--- src/rtl/mmio_timer.sv ---
// 64-bit machine timer (mtime/mtimecmp/ctrl) with an AXI4-Lite slave port and a level interrupt.
// Latency: read and write responses are valid the cycle after the address/data handshake; irq lags its condition by 1 cycle.
// Backpressure: one outstanding read and one outstanding write; awready/wready/arready stay low until bready/rready drain the response.
// Ports: clk/rst (async, active-high); AXI4-Lite write (aw*, w*, b*) and read (ar*, r*) channels; irq = IE & (mtime >= mtimecmp).
module mmio_timer #(
   parameter int ADDR_WIDTH = 12,
   parameter int PRESCALE   = 1
) (
   input  logic                  clk,
   input  logic                  rst,
   input  logic [ADDR_WIDTH-1:0] awaddr,
   input  logic                  awvalid,
   output logic                  awready,
   input  logic [31:0]           wdata,
   input  logic [3:0]            wstrb,
   input  logic                  wvalid,
   output logic                  wready,
   output logic [1:0]            bresp,
   output logic                  bvalid,
   input  logic                  bready,
   input  logic [ADDR_WIDTH-1:0] araddr,
   input  logic                  arvalid,
   output logic                  arready,
   output logic [31:0]           rdata,
   output logic [1:0]            rresp,
   output logic                  rvalid,
   input  logic                  rready,
   output logic                  irq
);

   localparam logic [1:0]  RESP_OKAY    = 2'b00;
   localparam logic [1:0]  RESP_SLVERR  = 2'b10;
   localparam logic [2:0]  IDX_MTIME_LO = 3'd0;
   localparam logic [2:0]  IDX_MTIME_HI = 3'd1;
   localparam logic [2:0]  IDX_CMP_LO   = 3'd2;
   localparam logic [2:0]  IDX_CMP_HI   = 3'd3;
   localparam logic [2:0]  IDX_CTRL     = 3'd4;
   localparam logic [15:0] PS_LAST      = 16'(PRESCALE - 1);

   typedef enum logic {W_IDLE, W_RESP} w_state_t;
   typedef enum logic {R_IDLE, R_DATA} r_state_t;

   w_state_t    w_state, w_next;
   r_state_t    r_state, r_next;

   logic [2:0]  w_idx, r_idx;
   logic        w_fire, r_fire;
   logic        wr_mtime_lo, wr_mtime_hi;

   logic [63:0] mtime;
   logic [63:0] mtimecmp;
   logic        ctrl_en, ctrl_ie;
   logic [15:0] ps_cnt;
   logic [31:0] shadow_hi;
   logic [31:0] rd_val;

   // Only bits [4:2] select a register; the rest of the address is don't-care.
   logic        unused_addr_bits;
   assign unused_addr_bits = ^{awaddr[ADDR_WIDTH-1:5], awaddr[1:0],
                               araddr[ADDR_WIDTH-1:5], araddr[1:0]};

   assign w_idx  = awaddr[4:2];
   assign r_idx  = araddr[4:2];
   assign w_fire = awready & awvalid & wvalid;
   assign r_fire = arready & arvalid;

   function automatic logic [31:0] lane_merge(input logic [31:0] cur,
                                              input logic [31:0] data,
                                              input logic [3:0]  strb);
      logic [31:0] res;
      res = cur;
      for (int b = 0; b < 4; b++) begin
         if (strb[b]) res[8*b +: 8] = data[8*b +: 8];
      end
      return res;
   endfunction

   // ---------------- write FSM ----------------
   always_ff @(posedge clk or posedge rst) begin
      if (rst) w_state <= W_IDLE;
      else     w_state <= w_next;
   end

   always_comb begin
      w_next = w_state;
      case (w_state)
         W_IDLE:  if (awvalid && wvalid) w_next = W_RESP;
         W_RESP:  if (bready)            w_next = W_IDLE;
         default: w_next = W_IDLE;
      endcase
   end

   // Address and data are only taken together, so the ready is gated by both valids.
   always_comb begin
      awready = 1'b0;
      wready  = 1'b0;
      bvalid  = 1'b0;
      case (w_state)
         W_IDLE: begin
            awready = !rst && awvalid && wvalid;
            wready  = !rst && awvalid && wvalid;
         end
         W_RESP:  bvalid = 1'b1;
         default: ;
      endcase
   end

   always_ff @(posedge clk or posedge rst) begin
      if (rst)         bresp <= RESP_OKAY;
      else if (w_fire) bresp <= (w_idx > IDX_CTRL) ? RESP_SLVERR : RESP_OKAY;
   end

   // ---------------- read FSM ----------------
   always_ff @(posedge clk or posedge rst) begin
      if (rst) r_state <= R_IDLE;
      else     r_state <= r_next;
   end

   always_comb begin
      r_next = r_state;
      case (r_state)
         R_IDLE:  if (arvalid) r_next = R_DATA;
         R_DATA:  if (rready)  r_next = R_IDLE;
         default: r_next = R_IDLE;
      endcase
   end

   always_comb begin
      arready = 1'b0;
      rvalid  = 1'b0;
      case (r_state)
         R_IDLE:  arready = !rst;
         R_DATA:  rvalid  = 1'b1;
         default: ;
      endcase
   end

   // ---------------- timer state ----------------
   // An all-zero strobe is a no-op, so it must not disturb the prescale phase either.
   assign wr_mtime_lo = w_fire && (w_idx == IDX_MTIME_LO) && (wstrb != 4'b0000);
   assign wr_mtime_hi = w_fire && (w_idx == IDX_MTIME_HI) && (wstrb != 4'b0000);

   // A software write to mtime replaces any increment due this cycle and restarts the prescale phase.
   always_ff @(posedge clk or posedge rst) begin
      if (rst) begin
         mtime  <= 64'd0;
         ps_cnt <= 16'd0;
      end else if (wr_mtime_lo || wr_mtime_hi) begin
         mtime[31:0]  <= wr_mtime_lo ? lane_merge(mtime[31:0],  wdata, wstrb) : mtime[31:0];
         mtime[63:32] <= wr_mtime_hi ? lane_merge(mtime[63:32], wdata, wstrb) : mtime[63:32];
         ps_cnt       <= 16'd0;
      end else if (!ctrl_en) begin
         ps_cnt <= 16'd0;
      end else if (ps_cnt == PS_LAST) begin
         mtime  <= mtime + 64'd1;
         ps_cnt <= 16'd0;
      end else begin
         ps_cnt <= ps_cnt + 16'd1;
      end
   end

   always_ff @(posedge clk or posedge rst) begin
      if (rst) begin
         mtimecmp <= '1;
         ctrl_en  <= 1'b0;
         ctrl_ie  <= 1'b0;
      end else if (w_fire) begin
         if (w_idx == IDX_CMP_LO) mtimecmp[31:0]  <= lane_merge(mtimecmp[31:0],  wdata, wstrb);
         if (w_idx == IDX_CMP_HI) mtimecmp[63:32] <= lane_merge(mtimecmp[63:32], wdata, wstrb);
         if (w_idx == IDX_CTRL && wstrb[0]) begin
            ctrl_en <= wdata[0];
            ctrl_ie <= wdata[1];
         end
      end
   end

   // ---------------- read data ----------------
   always_comb begin
      rd_val = 32'd0;
      case (r_idx)
         IDX_MTIME_LO: rd_val = mtime[31:0];
         IDX_MTIME_HI: rd_val = shadow_hi;
         IDX_CMP_LO:   rd_val = mtimecmp[31:0];
         IDX_CMP_HI:   rd_val = mtimecmp[63:32];
         IDX_CTRL:     rd_val = {30'd0, ctrl_ie, ctrl_en};
         default:      rd_val = 32'd0;
      endcase
   end

   // Values are sampled before this edge's writes land, so a same-cycle read sees the old contents.
   // Reading MTIME_LO freezes the upper word so the following MTIME_HI read cannot tear across a carry.
   always_ff @(posedge clk or posedge rst) begin
      if (rst) begin
         rdata     <= 32'd0;
         rresp     <= RESP_OKAY;
         shadow_hi <= 32'd0;
      end else if (r_fire) begin
         rdata <= rd_val;
         rresp <= (r_idx > IDX_CTRL) ? RESP_SLVERR : RESP_OKAY;
         if (r_idx == IDX_MTIME_LO) shadow_hi <= mtime[63:32];
      end
   end

   always_ff @(posedge clk or posedge rst) begin
      if (rst) irq <= 1'b0;
      else     irq <= ctrl_ie & (mtime >= mtimecmp);
   end

endmodule

--- config.mk ---
export PLATFORM = ihp-sg13g2
export DESIGN_NAME = mmio_timer
export DESIGN_NICKNAME = d
export VERILOG_FILES = /design/src/rtl/mmio_timer.sv
export SDC_FILE = /design/constraint.sdc
export NUM_CORES = 1
export LEC_CHECK = 0
export BUFFER_PORTS_ARGS = -buffer_cell sg13g2_buf_2
export CELL_PAD_IN_SITES_DETAIL_PLACEMENT = 1
export CELL_PAD_IN_SITES_GLOBAL_PLACEMENT = 1
export CORE_MARGIN = 20
export CORE_UTILIZATION = 48
export DETAILED_ROUTE_END_ITERATION = 8
export GPL_ROUTABILITY_DRIVEN = 0
export PLACE_DENSITY = 0.92
export SLEW_MARGIN = 10
export SYNTH_ARGS = -nofsm -noshare
export SYNTH_HDL_FRONTEND = slang
export SYNTH_SLANG_ARGS = --single-unit
export TNS_END_PERCENT = 20
--- constraint.sdc ---
create_clock -name clk -period 5.9 [get_ports clk]
set_input_delay 0.885 -clock clk [delete_from_list [all_inputs] [get_ports clk]]
set_output_delay 0.885 -clock clk [all_outputs]
set_load 0.01 [all_outputs]
==> out/metrics.yaml, run 1 <==
run_status:
  status: "finished clean"
sta:
  finalCriticalPeriod_ns: 2.769
  fmax_mhz: 361.2
  tightest_slew_ns: 0.9243
  rsz0062_at_grt: "no"
  fin_setup_tns_ns: 0
  finalSetupViolCount: 0
  slew_viol_final: 0
  finClkSkew_ns: 0.01056
  slew_headroom_pct: 63.14
  drv_fanout: 0
  finalCritPeriodShare_pct: 46.92
  hold_ws_ns: 0.2842
  finalHoldViolations: 0
setup_path:
  crit_cells: 11
  reg2reg_from: "mtime[0]$_DFFE_PP0P_"
  timing.critical_path.buf_inv: 4
  reg2reg_to: "mtime[60]$_DFFE_PP0P_"
  crit_slowest_cell: "nor4_1"
  crit_arrival_ns: 2.94
  max_stage_delay_ns: 0.34
  critPathMostFrequentCell: "buf_1"
  cp_top_family: "simple AND/OR/NAND/NOR gates"
  critPathLaunch: "awvalid"
  crit_end: "mtime[27]$_DFFE_PP0P_"
  cp_cell_sequence: "buf_2 > nand2_1 > nor4_1 > and2_1 > buf_1 > a21oi_2 > nor2_1 > buf_1 > buf_1 > a21oi_1 > a21oi_1"
  r2r_cells: 8
  worst-path-max-fanout: 8
  ff2ff_setup_slack_ns: 3.36
  cp.required_ns: 6.07
  endpoint_kind: "register"
  path_class: "in -> reg"
  cp-start-kind: "input port"
synth:
  yosys_warnings: 1
  ys_seq_area_share_pct: 47.40
  synth_cell_type_count: 35
  syn_area_mm2: 0.02222
  syn_area_per_cell_um2: 15.41
  ys_ff_latch: 215
  synth_cells: 1442
placed_design:
  dp_hpwl_um: 42270
  portBuffers: 88
final_layout:
  n_antenna_cell: 0
  final_core_util_pct: 53.49
  drive_gt1_share_pct: 8.264
  syn_to_final_growth_pct: 9.307
  layout.nets: 1628
detailed_routing:
  dr.pass1.iters: 5
  drt_iter0_drc: 877
  postRouteAntennaNets: 0
  wl_um: 55060
  wl_per_cell_um: 35.27
  num_vias: 11270
  viasPerCell: 7.221
  drc_errors: 0
clock_network:
  cts.clk_slew.worst_paths_ns: 0.03
  cts_inserted_buffers: 32
  insertion_delay_ns: 0.30
  postCtsSetupRepairBufs: 0
  cts_tree: "built"
  clockBufferDepth: 3
  cts_hold_repair.buffers: 0
  htree_levels: 2
  cts_resized: 0
  cts_sinks: 215
  cts_root_buffer: "buf_8"
floorplan:
  num_io_pins: 109
  die_h_um: 255.2
  die_area_mm2: 0.06511
  start_util_pct: 48.93
  placeableCoreArea_mm2: 0.04542
  rows: 56
  die_w_um: 255.2
  tap_cells: 0
grt:
  gr-total-overflow: 0
  grt_max_degree: 9
  grt_pass1_wl_um: 84030
  grt_pass1_vias: 11290
  antenna_found_initial: 0
  grt_usage_pct: 10.93
power:
  vdd.ir_drop.worst_v: 0.004999
  leakagePower_uw: 1.292
  power_density_mw_per_mm2: 180.4
run:
  cap_violations: 0
worst_hold_path:
  hp-class: "reg -> reg"
## layout make-up
type	count	area, um^2
tie cells	2	14.52
flip-flops and latches	215	10530
multi-input cells	1007	10160
clock inverters	1	5.443
repair buffers	211	1691
clock buffers	33	1388
inverters	92	500.8
fillers	3070	21130
## worst min-delay path: cells and delay by family, from the launching register on
family	cells	cell delay, ns
compound gates	1	0.04
flops	1	0.17
simple gates	1	0.04
## cells by family after synthesis
group                  after synthesis  share of synthesized area [%]
flip-flops                         215                          47.40
AO/OA/AOI/OAI                      420                          18.08
multiplexers                        54                          5.936
other                                1                        0.03266
buffers and inverters              219                          6.859
AND/OR/NAND/NOR                    484                          18.49
XOR/XNOR                            49                          3.201
## synthesized netlist by cell type
library cell / instances / area, um^2
o21ai_1: 232 / 2105
dfrbpq_1: 215 / 10530
nand2_1: 171 / 1241
buf_1: 106 / 769.3
nor2_1: 102 / 740.3
a21oi_1: 95 / 861.8
inv_1: 92 / 500.8
a22oi_1: 77 / 835.3
nand3_1: 41 / 372.0
mux2_1: 37 / 671.3
nand2b_1: 35 / 317.5
xnor2_1: 30 / 435.5
nand4_1: 25 / 272.2
and2_1: 23 / 208.7
nor3_1: 21 / 190.5
or2_1: 20 / 181.4
xor2_1: 19 / 275.8
mux4_1: 17 / 647.7
buf_2: 16 / 145.2
nor4_1: 15 / 163.3
a21o_1: 9 / 114.3
and3_1: 7 / 88.91
a221oi_1: 5 / 72.58
and4_1: 5 / 72.58
or4_1: 5 / 72.58
buf_8: 4 / 94.35
nor2b_1: 3 / 27.22
or3_1: 3 / 38.10
a21oi_2: 2 / 29.03
nand3b_1: 2 / 25.40
nor2_2: 2 / 21.77
nor3_2: 2 / 32.66
nor4_2: 2 / 43.55
buf_4: 1 / 14.52
tielo: 1 / 7.258
## worst min-delay path by stage
| stage | from | slack [ns] | to | cells past startpoint |
|---|---|---|---|---|
| floorplan | shadow_hi[16]$_DFFE_PP0P_ | 0.26 | shadow_hi[16]$_DFFE_PP0P_ | 2 |
| global placement | shadow_hi[16]$_DFFE_PP0P_ | 0.27 | shadow_hi[16]$_DFFE_PP0P_ | 2 |
| detailed placement | rdata[22]$_DFFE_PP0P_ | 0.28 | rdata[22]$_DFFE_PP0P_ | 2 |
| CTS | rdata[9]$_DFFE_PP0P_ | 0.29 | rdata[9]$_DFFE_PP0P_ | 2 |
| global route | rresp[1]$_DFFE_PP0P_ | 0.30 | rresp[1]$_DFFE_PP0P_ | 2 |
| finish | rdata[9]$_DFFE_PP0P_ | 0.28 | rdata[9]$_DFFE_PP0P_ | 2 |
## power by group
group / total [uW] / switching, uW / internal, uW
logic: 709 / 419 / 289
registers: 2500 / 194 / 2310
clock network: 1170 / 425 / 748
total: 4380 / 1040 / 3340
## placed cells by master (no fill, tap or decap), types with 5 or more instances in the layout
cell,netlist,routed
mux4_1,17,17
a22oi_1,77,77
nand2_1,171,171
and4_1,5,5
nor2_1,102,102
nor4_1,15,15
buf_16,0,28
nand3_1,41,41
dfrbpq_1,215,215
buf_8,4,5
or4_1,5,5
and2_1,23,23
a21o_1,9,9
buf_2,16,88
mux2_1,37,37
nor3_1,21,21
a221oi_1,5,5
nand4_1,25,25
nand2b_1,35,35
o21ai_1,232,232
a21oi_1,95,95
xnor2_1,30,30
xor2_1,19,19
and3_1,7,7
buf_1,106,123
or2_1,20,20
inv_1,92,93
## stage by stage
stage / total power (uW) / area, um^2 / worst slack (ns) / std cells
after floorplan: 2969 / 22230 / 1.166 / 1443
after global placement: 3145 / 22900 / 2.998 / 1527
after detailed placement: 3201 / 22900 / 2.844 / 1527
after CTS: 4374 / 24290 / 3.144 / 1561
after global routing: 4527 / 24290 / 2.937 / 1561
final: 4383 / 24290 / 3.131 / 1561
## sequential cells by signal (all words and copies together) (netlist names)
| register | count |
|---|---|
| mtime | 64 |
| mtimecmp | 64 |
| rdata | 32 |
| shadow_hi | 32 |
| ps_cnt | 16 |
| bresp | 1 |
| ctrl_en | 1 |
| ctrl_ie | 1 |
| irq | 1 |
| r_state | 1 |
| rresp | 1 |
| w_state | 1 |
## layer usage
metal   GRT usage, %  vias up  part of all wire [%]  routed length (um)
Metal1             -     5406                     -                   -
Metal2         28.18     5403                    52               28600
Metal3         16.07      452                    42               23100
Metal4        0.9147       11                   5.9                3273
Metal5             0        -                  0.17                  91
(Power assumes the default switching activity.)
==> run 2: changes to the inputs <==
CORE_UTILIZATION = 43   (was 48)
PLACE_DENSITY = 0.88   (was 0.92)
clock period = 2.5 ns   (was 5.9 ns; I/O delays follow)
==> run 2 against run 1 <==
Sequential share of layout area decreased by 0.32 points. Setup slack got worse by 2.8 ns. Worst hold slack got worse by 0.081 ns. Flip-flop and latch count unchanged. Sequential power increased by 140%. Critical path depth decreased by 2. Cell area increased by 0.75%. Utilization decreased by 5.2 points. Wire length increased by 0.17%. First-iteration DRC count decreased by 27%. Critical path type is now reg -> reg. Largest cell class unchanged.
==> out/metrics.yaml, run 2 (synthesis results as in run 1) <==
setup_path:
  timing.critical_path.buf_inv: 1  # -3
  crit_arrival_ns: 2.38  # -0.56 ns
  path_class: "reg -> reg"
  worst-path-max-fanout: 8  # unchanged
  cp_cell_sequence: "nand4_1 > nor4_2 > nand4_1 > buf_1 > nor3_2 > and3_1 > nand4_1 > o21ai_1 > a22oi_1"
  endpoint_kind: "register"
  r2r_cells: 9  # +1
  cp_top_family: "simple AND/OR/NAND/NOR gates"
  crit_cells: 9  # -2
  ff2ff_setup_slack_ns: 0.29  # -3.07 ns
  critPathMostFrequentCell: "nand4_1"
  cp.required_ns: 2.67  # -3.40 ns
  max_stage_delay_ns: 0.30  # -0.04 ns
  cp-start-kind: "register"
  crit_slowest_cell: "nor4_2"
placed_design:
  place_inst: 1548  # +1.4%
  dp_hpwl_um: 43000  # +1.7%
  place_area_mm2: 0.02308  # +0.79%
  portBuffers: 88  # unchanged
clock_network:
  cts_root_buffer: "buf_8"
  clockBufferDepth: 3  # unchanged
  cts_hold_repair.buffers: 0  # unchanged
  insertion_delay_ns: 0.31  # about the same
  cts_tree: "built"
  htree_levels: 2  # unchanged
  cts_inserted_buffers: 32  # unchanged
  postCtsSetupRepairBufs: 0  # unchanged
  cts_resized: 0  # unchanged
  cts_sinks: 215  # unchanged
  cts.clk_slew.worst_paths_ns: 0.03  # about the same
detailed_routing:
  num_vias: 11190  # -0.75%
  dr.pass1.iters: 5  # unchanged
  wl_per_cell_um: 34.86  # -1.2%
  viasPerCell: 7.072  # -2.1%
  drc_errors: 0  # unchanged
  drt_iter0_drc: 642  # -27%
  wl_um: 55160  # +0.17%
  postRouteAntennaNets: 0  # unchanged
sta:
  tightest_slew_ns: 0.4254  # -0.4989 ns
  hold_ws_ns: 0.2030  # -0.08119 ns
  rsz0062_at_grt: "no"
  finalHoldViolations: 0  # unchanged
  fmax_mhz: 452.8
  slew_viol_final: 0  # unchanged
  finalSetupViolCount: 0  # unchanged
  finalCriticalPeriod_ns: 2.209
  drv_fanout: 0  # unchanged
  finClkSkew_ns: 0.006541  # -0.004016 ns
  slew_headroom_pct: 83.04  # +20 points
  finalCritPeriodShare_pct: 88.35
  fin_setup_tns_ns: 0  # unchanged
power:
  p_int_uw: 7902  # +140%
  p_sw_share_pct: 23.58  # -0.13 points
  p_sw_uw: 2438  # +130%
  power_density_mw_per_mm2: 422.5  # +130%
  vdd.ir_drop.worst_v: 0.006592  # +32%
  leakagePower_uw: 1.612  # +25%
  power.share.sequential_pct: 56.9  # about the same
  combPwrFrac_pct: 16.3  # about the same
  pwr-share-clk_pct: 26.8  # about the same
floorplan:
  start_util_pct: 43.89  # -5.0 points
  die_h_um: 267.3  # +4.8%
  tap_cells: 0  # unchanged
  rows: 59  # +5.4%
  die_w_um: 267.3  # +4.8%
  die_area_mm2: 0.07147  # +9.8%
  num_io_pins: 109  # unchanged
  placeableCoreArea_mm2: 0.05063  # +11%
final_layout:
  final_common_cell: "o21ai_1"
  fin_area_mm2: 0.02447  # +0.75%
  n_antenna_cell: 0  # unchanged
  multi_input_area_mm2: 0.01016  # unchanged
  fillers: 3468  # +13%
  final_core_util_pct: 48.34  # -5.2 points
  finalNonFillerCells: 1582  # +1.3%
  layout.nets: 1649  # +1.3%
  drive_gt1_share_pct: 8.976  # +0.71 points
  seqCellArea_mm2: 0.01053  # unchanged
  reg_top3: "mtime: 64 flops, mtimecmp: 64 flops"
  layout_common_cells: "o21ai_1, dfrbpq_1, nand2_1"
  syn_to_final_growth_pct: 10.12
worst_hold_path:
  hp-class: "in -> reg"
  whs_path_depth: 2  # unchanged
grt:
  gr-total-overflow: 0  # unchanged
  antenna_found_initial: 0  # unchanged
  groute.layer.metal3.usage_pct: 15.36  # -0.71 points
  grt_pass1_wl_um: 83690  # -0.41%
  metal2_usage_pct: 24.68  # -3.5 points
  grt_pass1_vias: 11470  # +1.6%
  grt_usage_pct: 9.885  # -1.0 points
  top_usage_layer: "Metal2"
  grt_max_degree: 9  # unchanged
  grtUsagemetal4_pct: 0.5227  # -0.39 points
run:
  cap_violations: 0  # unchanged
run_status:
  status: "finished clean"
-- run 2: through the flow --
| stage | setup slack (ns) | power (uW) |
|---|---|---|
| 3_3_place_gp | 0.3784 | 7458 |
| 6_report | 0.2913 | 10340 |
| 5_1_grt | 0.1792 | 10700 |
| 4_1_cts | 0.3067 | 10330 |
| 2_1_floorplan | 0.07054 | 6973 |
| 3_5_place_dp | 0.3302 | 7565 |
-- run 2: cell type report --
cell class                 instances  share of cell area (%)
clock buffer                      33                   5.671
multi-input combinational       1007                   41.52
inverter                          92                   2.054
clock inverter                     1                 0.02224
tie                                2                 0.05931
timing repair buffer             232                   7.643
sequential                       215                   43.04
-- run 2: per-layer routing --
metal | part of all wire [%] | wire, um | up-vias
Metal5 | 0.089 | 49 | -
Metal4 | 5.5 | 3036 | 2
Metal3 | 43 | 23900 | 415
Metal2 | 51 | 28170 | 5316
Metal1 | - | - | 5455
-- run 2: path summary, 6_finish.rpt --
check | startpoint | endpoint
min in group asynchronous | rst | ctrl_en$_DFFE_PP0P_
setup / recovery | mtime[9]$_DFFE_PP0P_ | mtime[60]$_DFFE_PP0P_
setup reg to reg | mtime[9]$_DFFE_PP0P_ | mtime[60]$_DFFE_PP0P_
max in group asynchronous | rst | mtimecmp[51]$_DFFE_PP1P_
hold / removal | rready | r_state$_DFF_PP0_
hold reg to reg | rdata[15]$_DFFE_PP0P_ | rdata[15]$_DFFE_PP0P_
-- run 2: power groups by stage --
stage               combinational (uW)  sequential [uW]  clock [uW]
floorplan                         1240             5740           0
global placement                  1580             5880           0
detailed placement                1650             5910           0
CTS                               1670             5880        2780
global route                      1860             5950        2890
finish                            1680             5890        2770
-- run 2: worst reg2reg max path: stages, from the launching register on --
cell and delay, ns:
dfrbpq_1 0.27, nand4_1 0.26, nor4_2 0.30, nand4_1 0.23
buf_1 0.17, nor3_2 0.13, and3_1 0.21, nand4_1 0.21
o21ai_1 0.18, a22oi_1 0.10
==> run 3: changes to the inputs <==
CORE_UTILIZATION = 48   (was 43)
PLACE_DENSITY = 0.92   (was 0.88)
clock period = 2.3 ns   (was 2.5 ns; I/O delays follow)
==> run 3 against run 2 <==
Critical path depth did not move. Highest routed layer unchanged. Wire length rose by 3.0%. Clock skew rose by 0.0058 ns. Fmax rose by 6.4%. Die area fell by 8.9%. Count of clock-buffer cells in the layout did not move. Global-route usage rose by 1.4 points. Register-to-register slack got worse by 0.07 ns. Combinational power rose by 14%. Largest cell class unchanged.
==> out/metrics.yaml, run 3 (synthesis results as in run 1) <==
floorplan:
  num_io_pins: 109  # unchanged
  start_util_pct: 48.93  # +5.0 points
  tap_cells: 0  # unchanged
  die_area_mm2: 0.06511  # -8.9%
  die_w_um: 255.2  # -4.6%
  die_h_um: 255.2  # -4.6%
  rows: 56  # -5.1%
  placeableCoreArea_mm2: 0.04542  # -10%
grt:
  grt_usage_pct: 11.26  # +1.4 points
  antenna_found_initial: 0  # unchanged
  grt_pass1_wl_um: 85800  # +2.5%
  grt_max_degree: 9  # unchanged
  grt_pass1_vias: 11510  # +0.30%
  gr-total-overflow: 0  # unchanged
power:
  p_sw_uw: 2728  # +12%
  pwr-share-clk_pct: 26.8  # about the same
  combPwrFrac_pct: 16.9  # +0.6 points
  power.share.sequential_pct: 56.3  # -0.6 points
  power_uw: 11350  # +9.7%
  vdd.ir_drop.worst_v: 0.01528  # +130%
  leakagePower_uw: 1.266  # -21%
  power_density_mw_per_mm2: 460.2  # +8.9%
  p_int_uw: 8617  # +9.0%
  p_sw_share_pct: 24.04  # +0.47 points
clock_network:
  clockBufferDepth: 3  # unchanged
  cts_inserted_buffers: 32  # unchanged
  cts_sinks: 215  # unchanged
  cts_root_buffer: "buf_8"
  htree_levels: 2  # unchanged
  cts_hold_repair.buffers: 0  # unchanged
  insertion_delay_ns: 0.31  # about the same
  cts.clk_slew.worst_paths_ns: 0.03  # about the same
  cts_tree: "built"
run_status:
  status: "finished clean"
detailed_routing:
  wl_per_cell_um: 35.51  # +1.9%
  wl_um: 56790  # +3.0%
  num_vias: 11480  # +2.6%
  viasPerCell: 7.177  # +1.5%
  dr.pass1.iters: 5  # unchanged
  drc_errors: 0  # unchanged
  drt_iter0_drc: 857  # +33%
  postRouteAntennaNets: 0  # unchanged
setup_path:
  cp_cell_sequence: "nand4_1 > nor4_2 > nand4_1 > buf_1 > buf_1 > nor3_1 > nand3_1 > xor2_1 > a21oi_1"
  cp.required_ns: 2.48  # -0.19 ns
  endpoint_kind: "register"
  cp-start-kind: "register"
  max_stage_delay_ns: 0.32  # +0.02 ns
  worst-path-max-fanout: 8  # unchanged
  crit_arrival_ns: 2.26  # -0.12 ns
  path_class: "reg -> reg"
  r2r_cells: 9  # unchanged
  reg2reg_to: "mtime[38]$_DFFE_PP0P_"
  ff2ff_setup_slack_ns: 0.22  # -0.07 ns
  crit_slowest_cell: "nor3_1"
  reg2reg_from: "mtime[10]$_DFFE_PP0P_"
final_layout:
  fin_area_mm2: 0.02465  # +0.73%
  reg_top3: "mtime: 64 flops, mtimecmp: 64 flops"
  syn_to_final_growth_pct: 10.92
  final_common_cell: "o21ai_1"
  n_antenna_cell: 0  # unchanged
  layout_common_cells: "o21ai_1, dfrbpq_1, nand2_1"
  final_core_util_pct: 54.28  # +5.9 points
  layout.nets: 1666  # +1.0%
  drive_gt1_share_pct: 8.818  # -0.16 points
sta:
  rsz0062_at_grt: "no"
  finalHoldViolations: 0  # unchanged
  hold_ws_ns: 0.1808  # -0.02228 ns
  drv_fanout: 0  # unchanged
  fin_setup_tns_ns: 0  # unchanged
  slew_headroom_pct: 79.69  # -3.3 points
  finalSetupViolCount: 0  # unchanged
  finalCritPeriodShare_pct: 90.25  # +1.9 points
  finalCriticalPeriod_ns: 2.076  # -0.1329 ns
  slew_viol_final: 0  # unchanged
  tightest_slew_ns: 0.5093  # +0.08399 ns
  finClkSkew_ns: 0.01236  # +0.005823 ns
  fmax_mhz: 481.7  # +6.4%
placed_design:
  portBuffers: 88  # unchanged
  place_area_mm2: 0.02325  # +0.74%
  dp_hpwl_um: 43490  # +1.1%
worst_hold_path:
  hp-class: "in -> reg"
  hold_end: "r_state$_DFF_PP0_"
  hp-start: "rready"
  whs_path_depth: 2  # unchanged
run:
  cap_violations: 0  # unchanged
-- run 3: changes by cell type in the layout (fill, tap and decap cells not counted) --
| cell | before | now |
|---|---|---|
| buf_1 | 132 | 150 |
| buf_2 | 99 | 95 |
| buf_8 | 5 | 9 |
| buf_4 | 1 | 0 |
| inv_2 | 1 | 0 |
| inv_4 | 0 | 1 |
-- run 3: area by class of cell --
type | count | area [um^2]
multi-input cells | 1007 | 10160
clock inverters | 1 | 5.443
tie cells | 2 | 14.52
clock buffers | 33 | 1388
inverters | 92 | 506.2
repair buffers | 249 | 2045
fillers | 3078 | 20770
flip-flops and latches | 215 | 10530
-- run 3: how the worst max path moves through the flow --
stage          slack, ns                     to                  start  cells past startpoint
4_1_cts             0.11  mtime[38]$_DFFE_PP0P_  mtime[10]$_DFFE_PP0P_                      9
3_5_place_dp        0.19  mtime[38]$_DFFE_PP0P_  mtime[10]$_DFFE_PP0P_                      9
2_1_floorplan       0.50  mtime[63]$_DFFE_PP0P_   mtime[0]$_DFFE_PP0P_                     12
5_1_grt             0.06          irq$_DFF_PP0_  mtime[47]$_DFFE_PP0P_                      8
6_report            0.22  mtime[38]$_DFFE_PP0P_  mtime[10]$_DFFE_PP0P_                      9
3_3_place_gp        0.22  mtime[38]$_DFFE_PP0P_  mtime[10]$_DFFE_PP0P_                      9
-- run 3: through the flow --
step / setup slack [ns] / instances
2_1_floorplan: 0.4976 / 1443
3_5_place_dp: 0.1942 / 1564
3_3_place_gp: 0.2237 / 1564
5_1_grt: 0.06275 / 1599
4_1_cts: 0.1122 / 1598
6_report: 0.2242 / 1599
-- run 3: layer usage --
layer   vias to the layer above  GRT usage (%)  routed length, um
Metal2                     5526          29.28              29500
Metal4                        2         0.7211               3563
Metal5                        -              0                  1
Metal1                     5491              -                  -
Metal3                      457          16.53              23720
-- run 3: critical path: cells and delay by family (launching register included) --
kind / cells / cell delay (ns)
xor gates and xnor gates: 1 / 0.12
DFF: 1 / 0.26
buffers and inverters: 2 / 0.31
and+or+nand+nor: 5 / 1.19
AOI/OAI and AO/OA: 1 / 0.08
-- run 3: power groups by stage --
stage | Sequential (uW) | Combinational [uW] | Clock, uW
final | 6380 | 1920 | 3040
after global routing | 6440 | 2110 | 3170
after CTS | 6380 | 1900 | 3040
after detailed placement | 6410 | 1860 | 0
after global placement | 6370 | 1750 | 0
after floorplan | 6220 | 1340 | 0
-- run 3: timing repair --
| item | in CTS | in global routing |
|---|---|---|
| resized for setup | 0 | 0 |
| setup buffers | 0 | 1 |
| endpoints found under the setup margin | 0 | 2 |
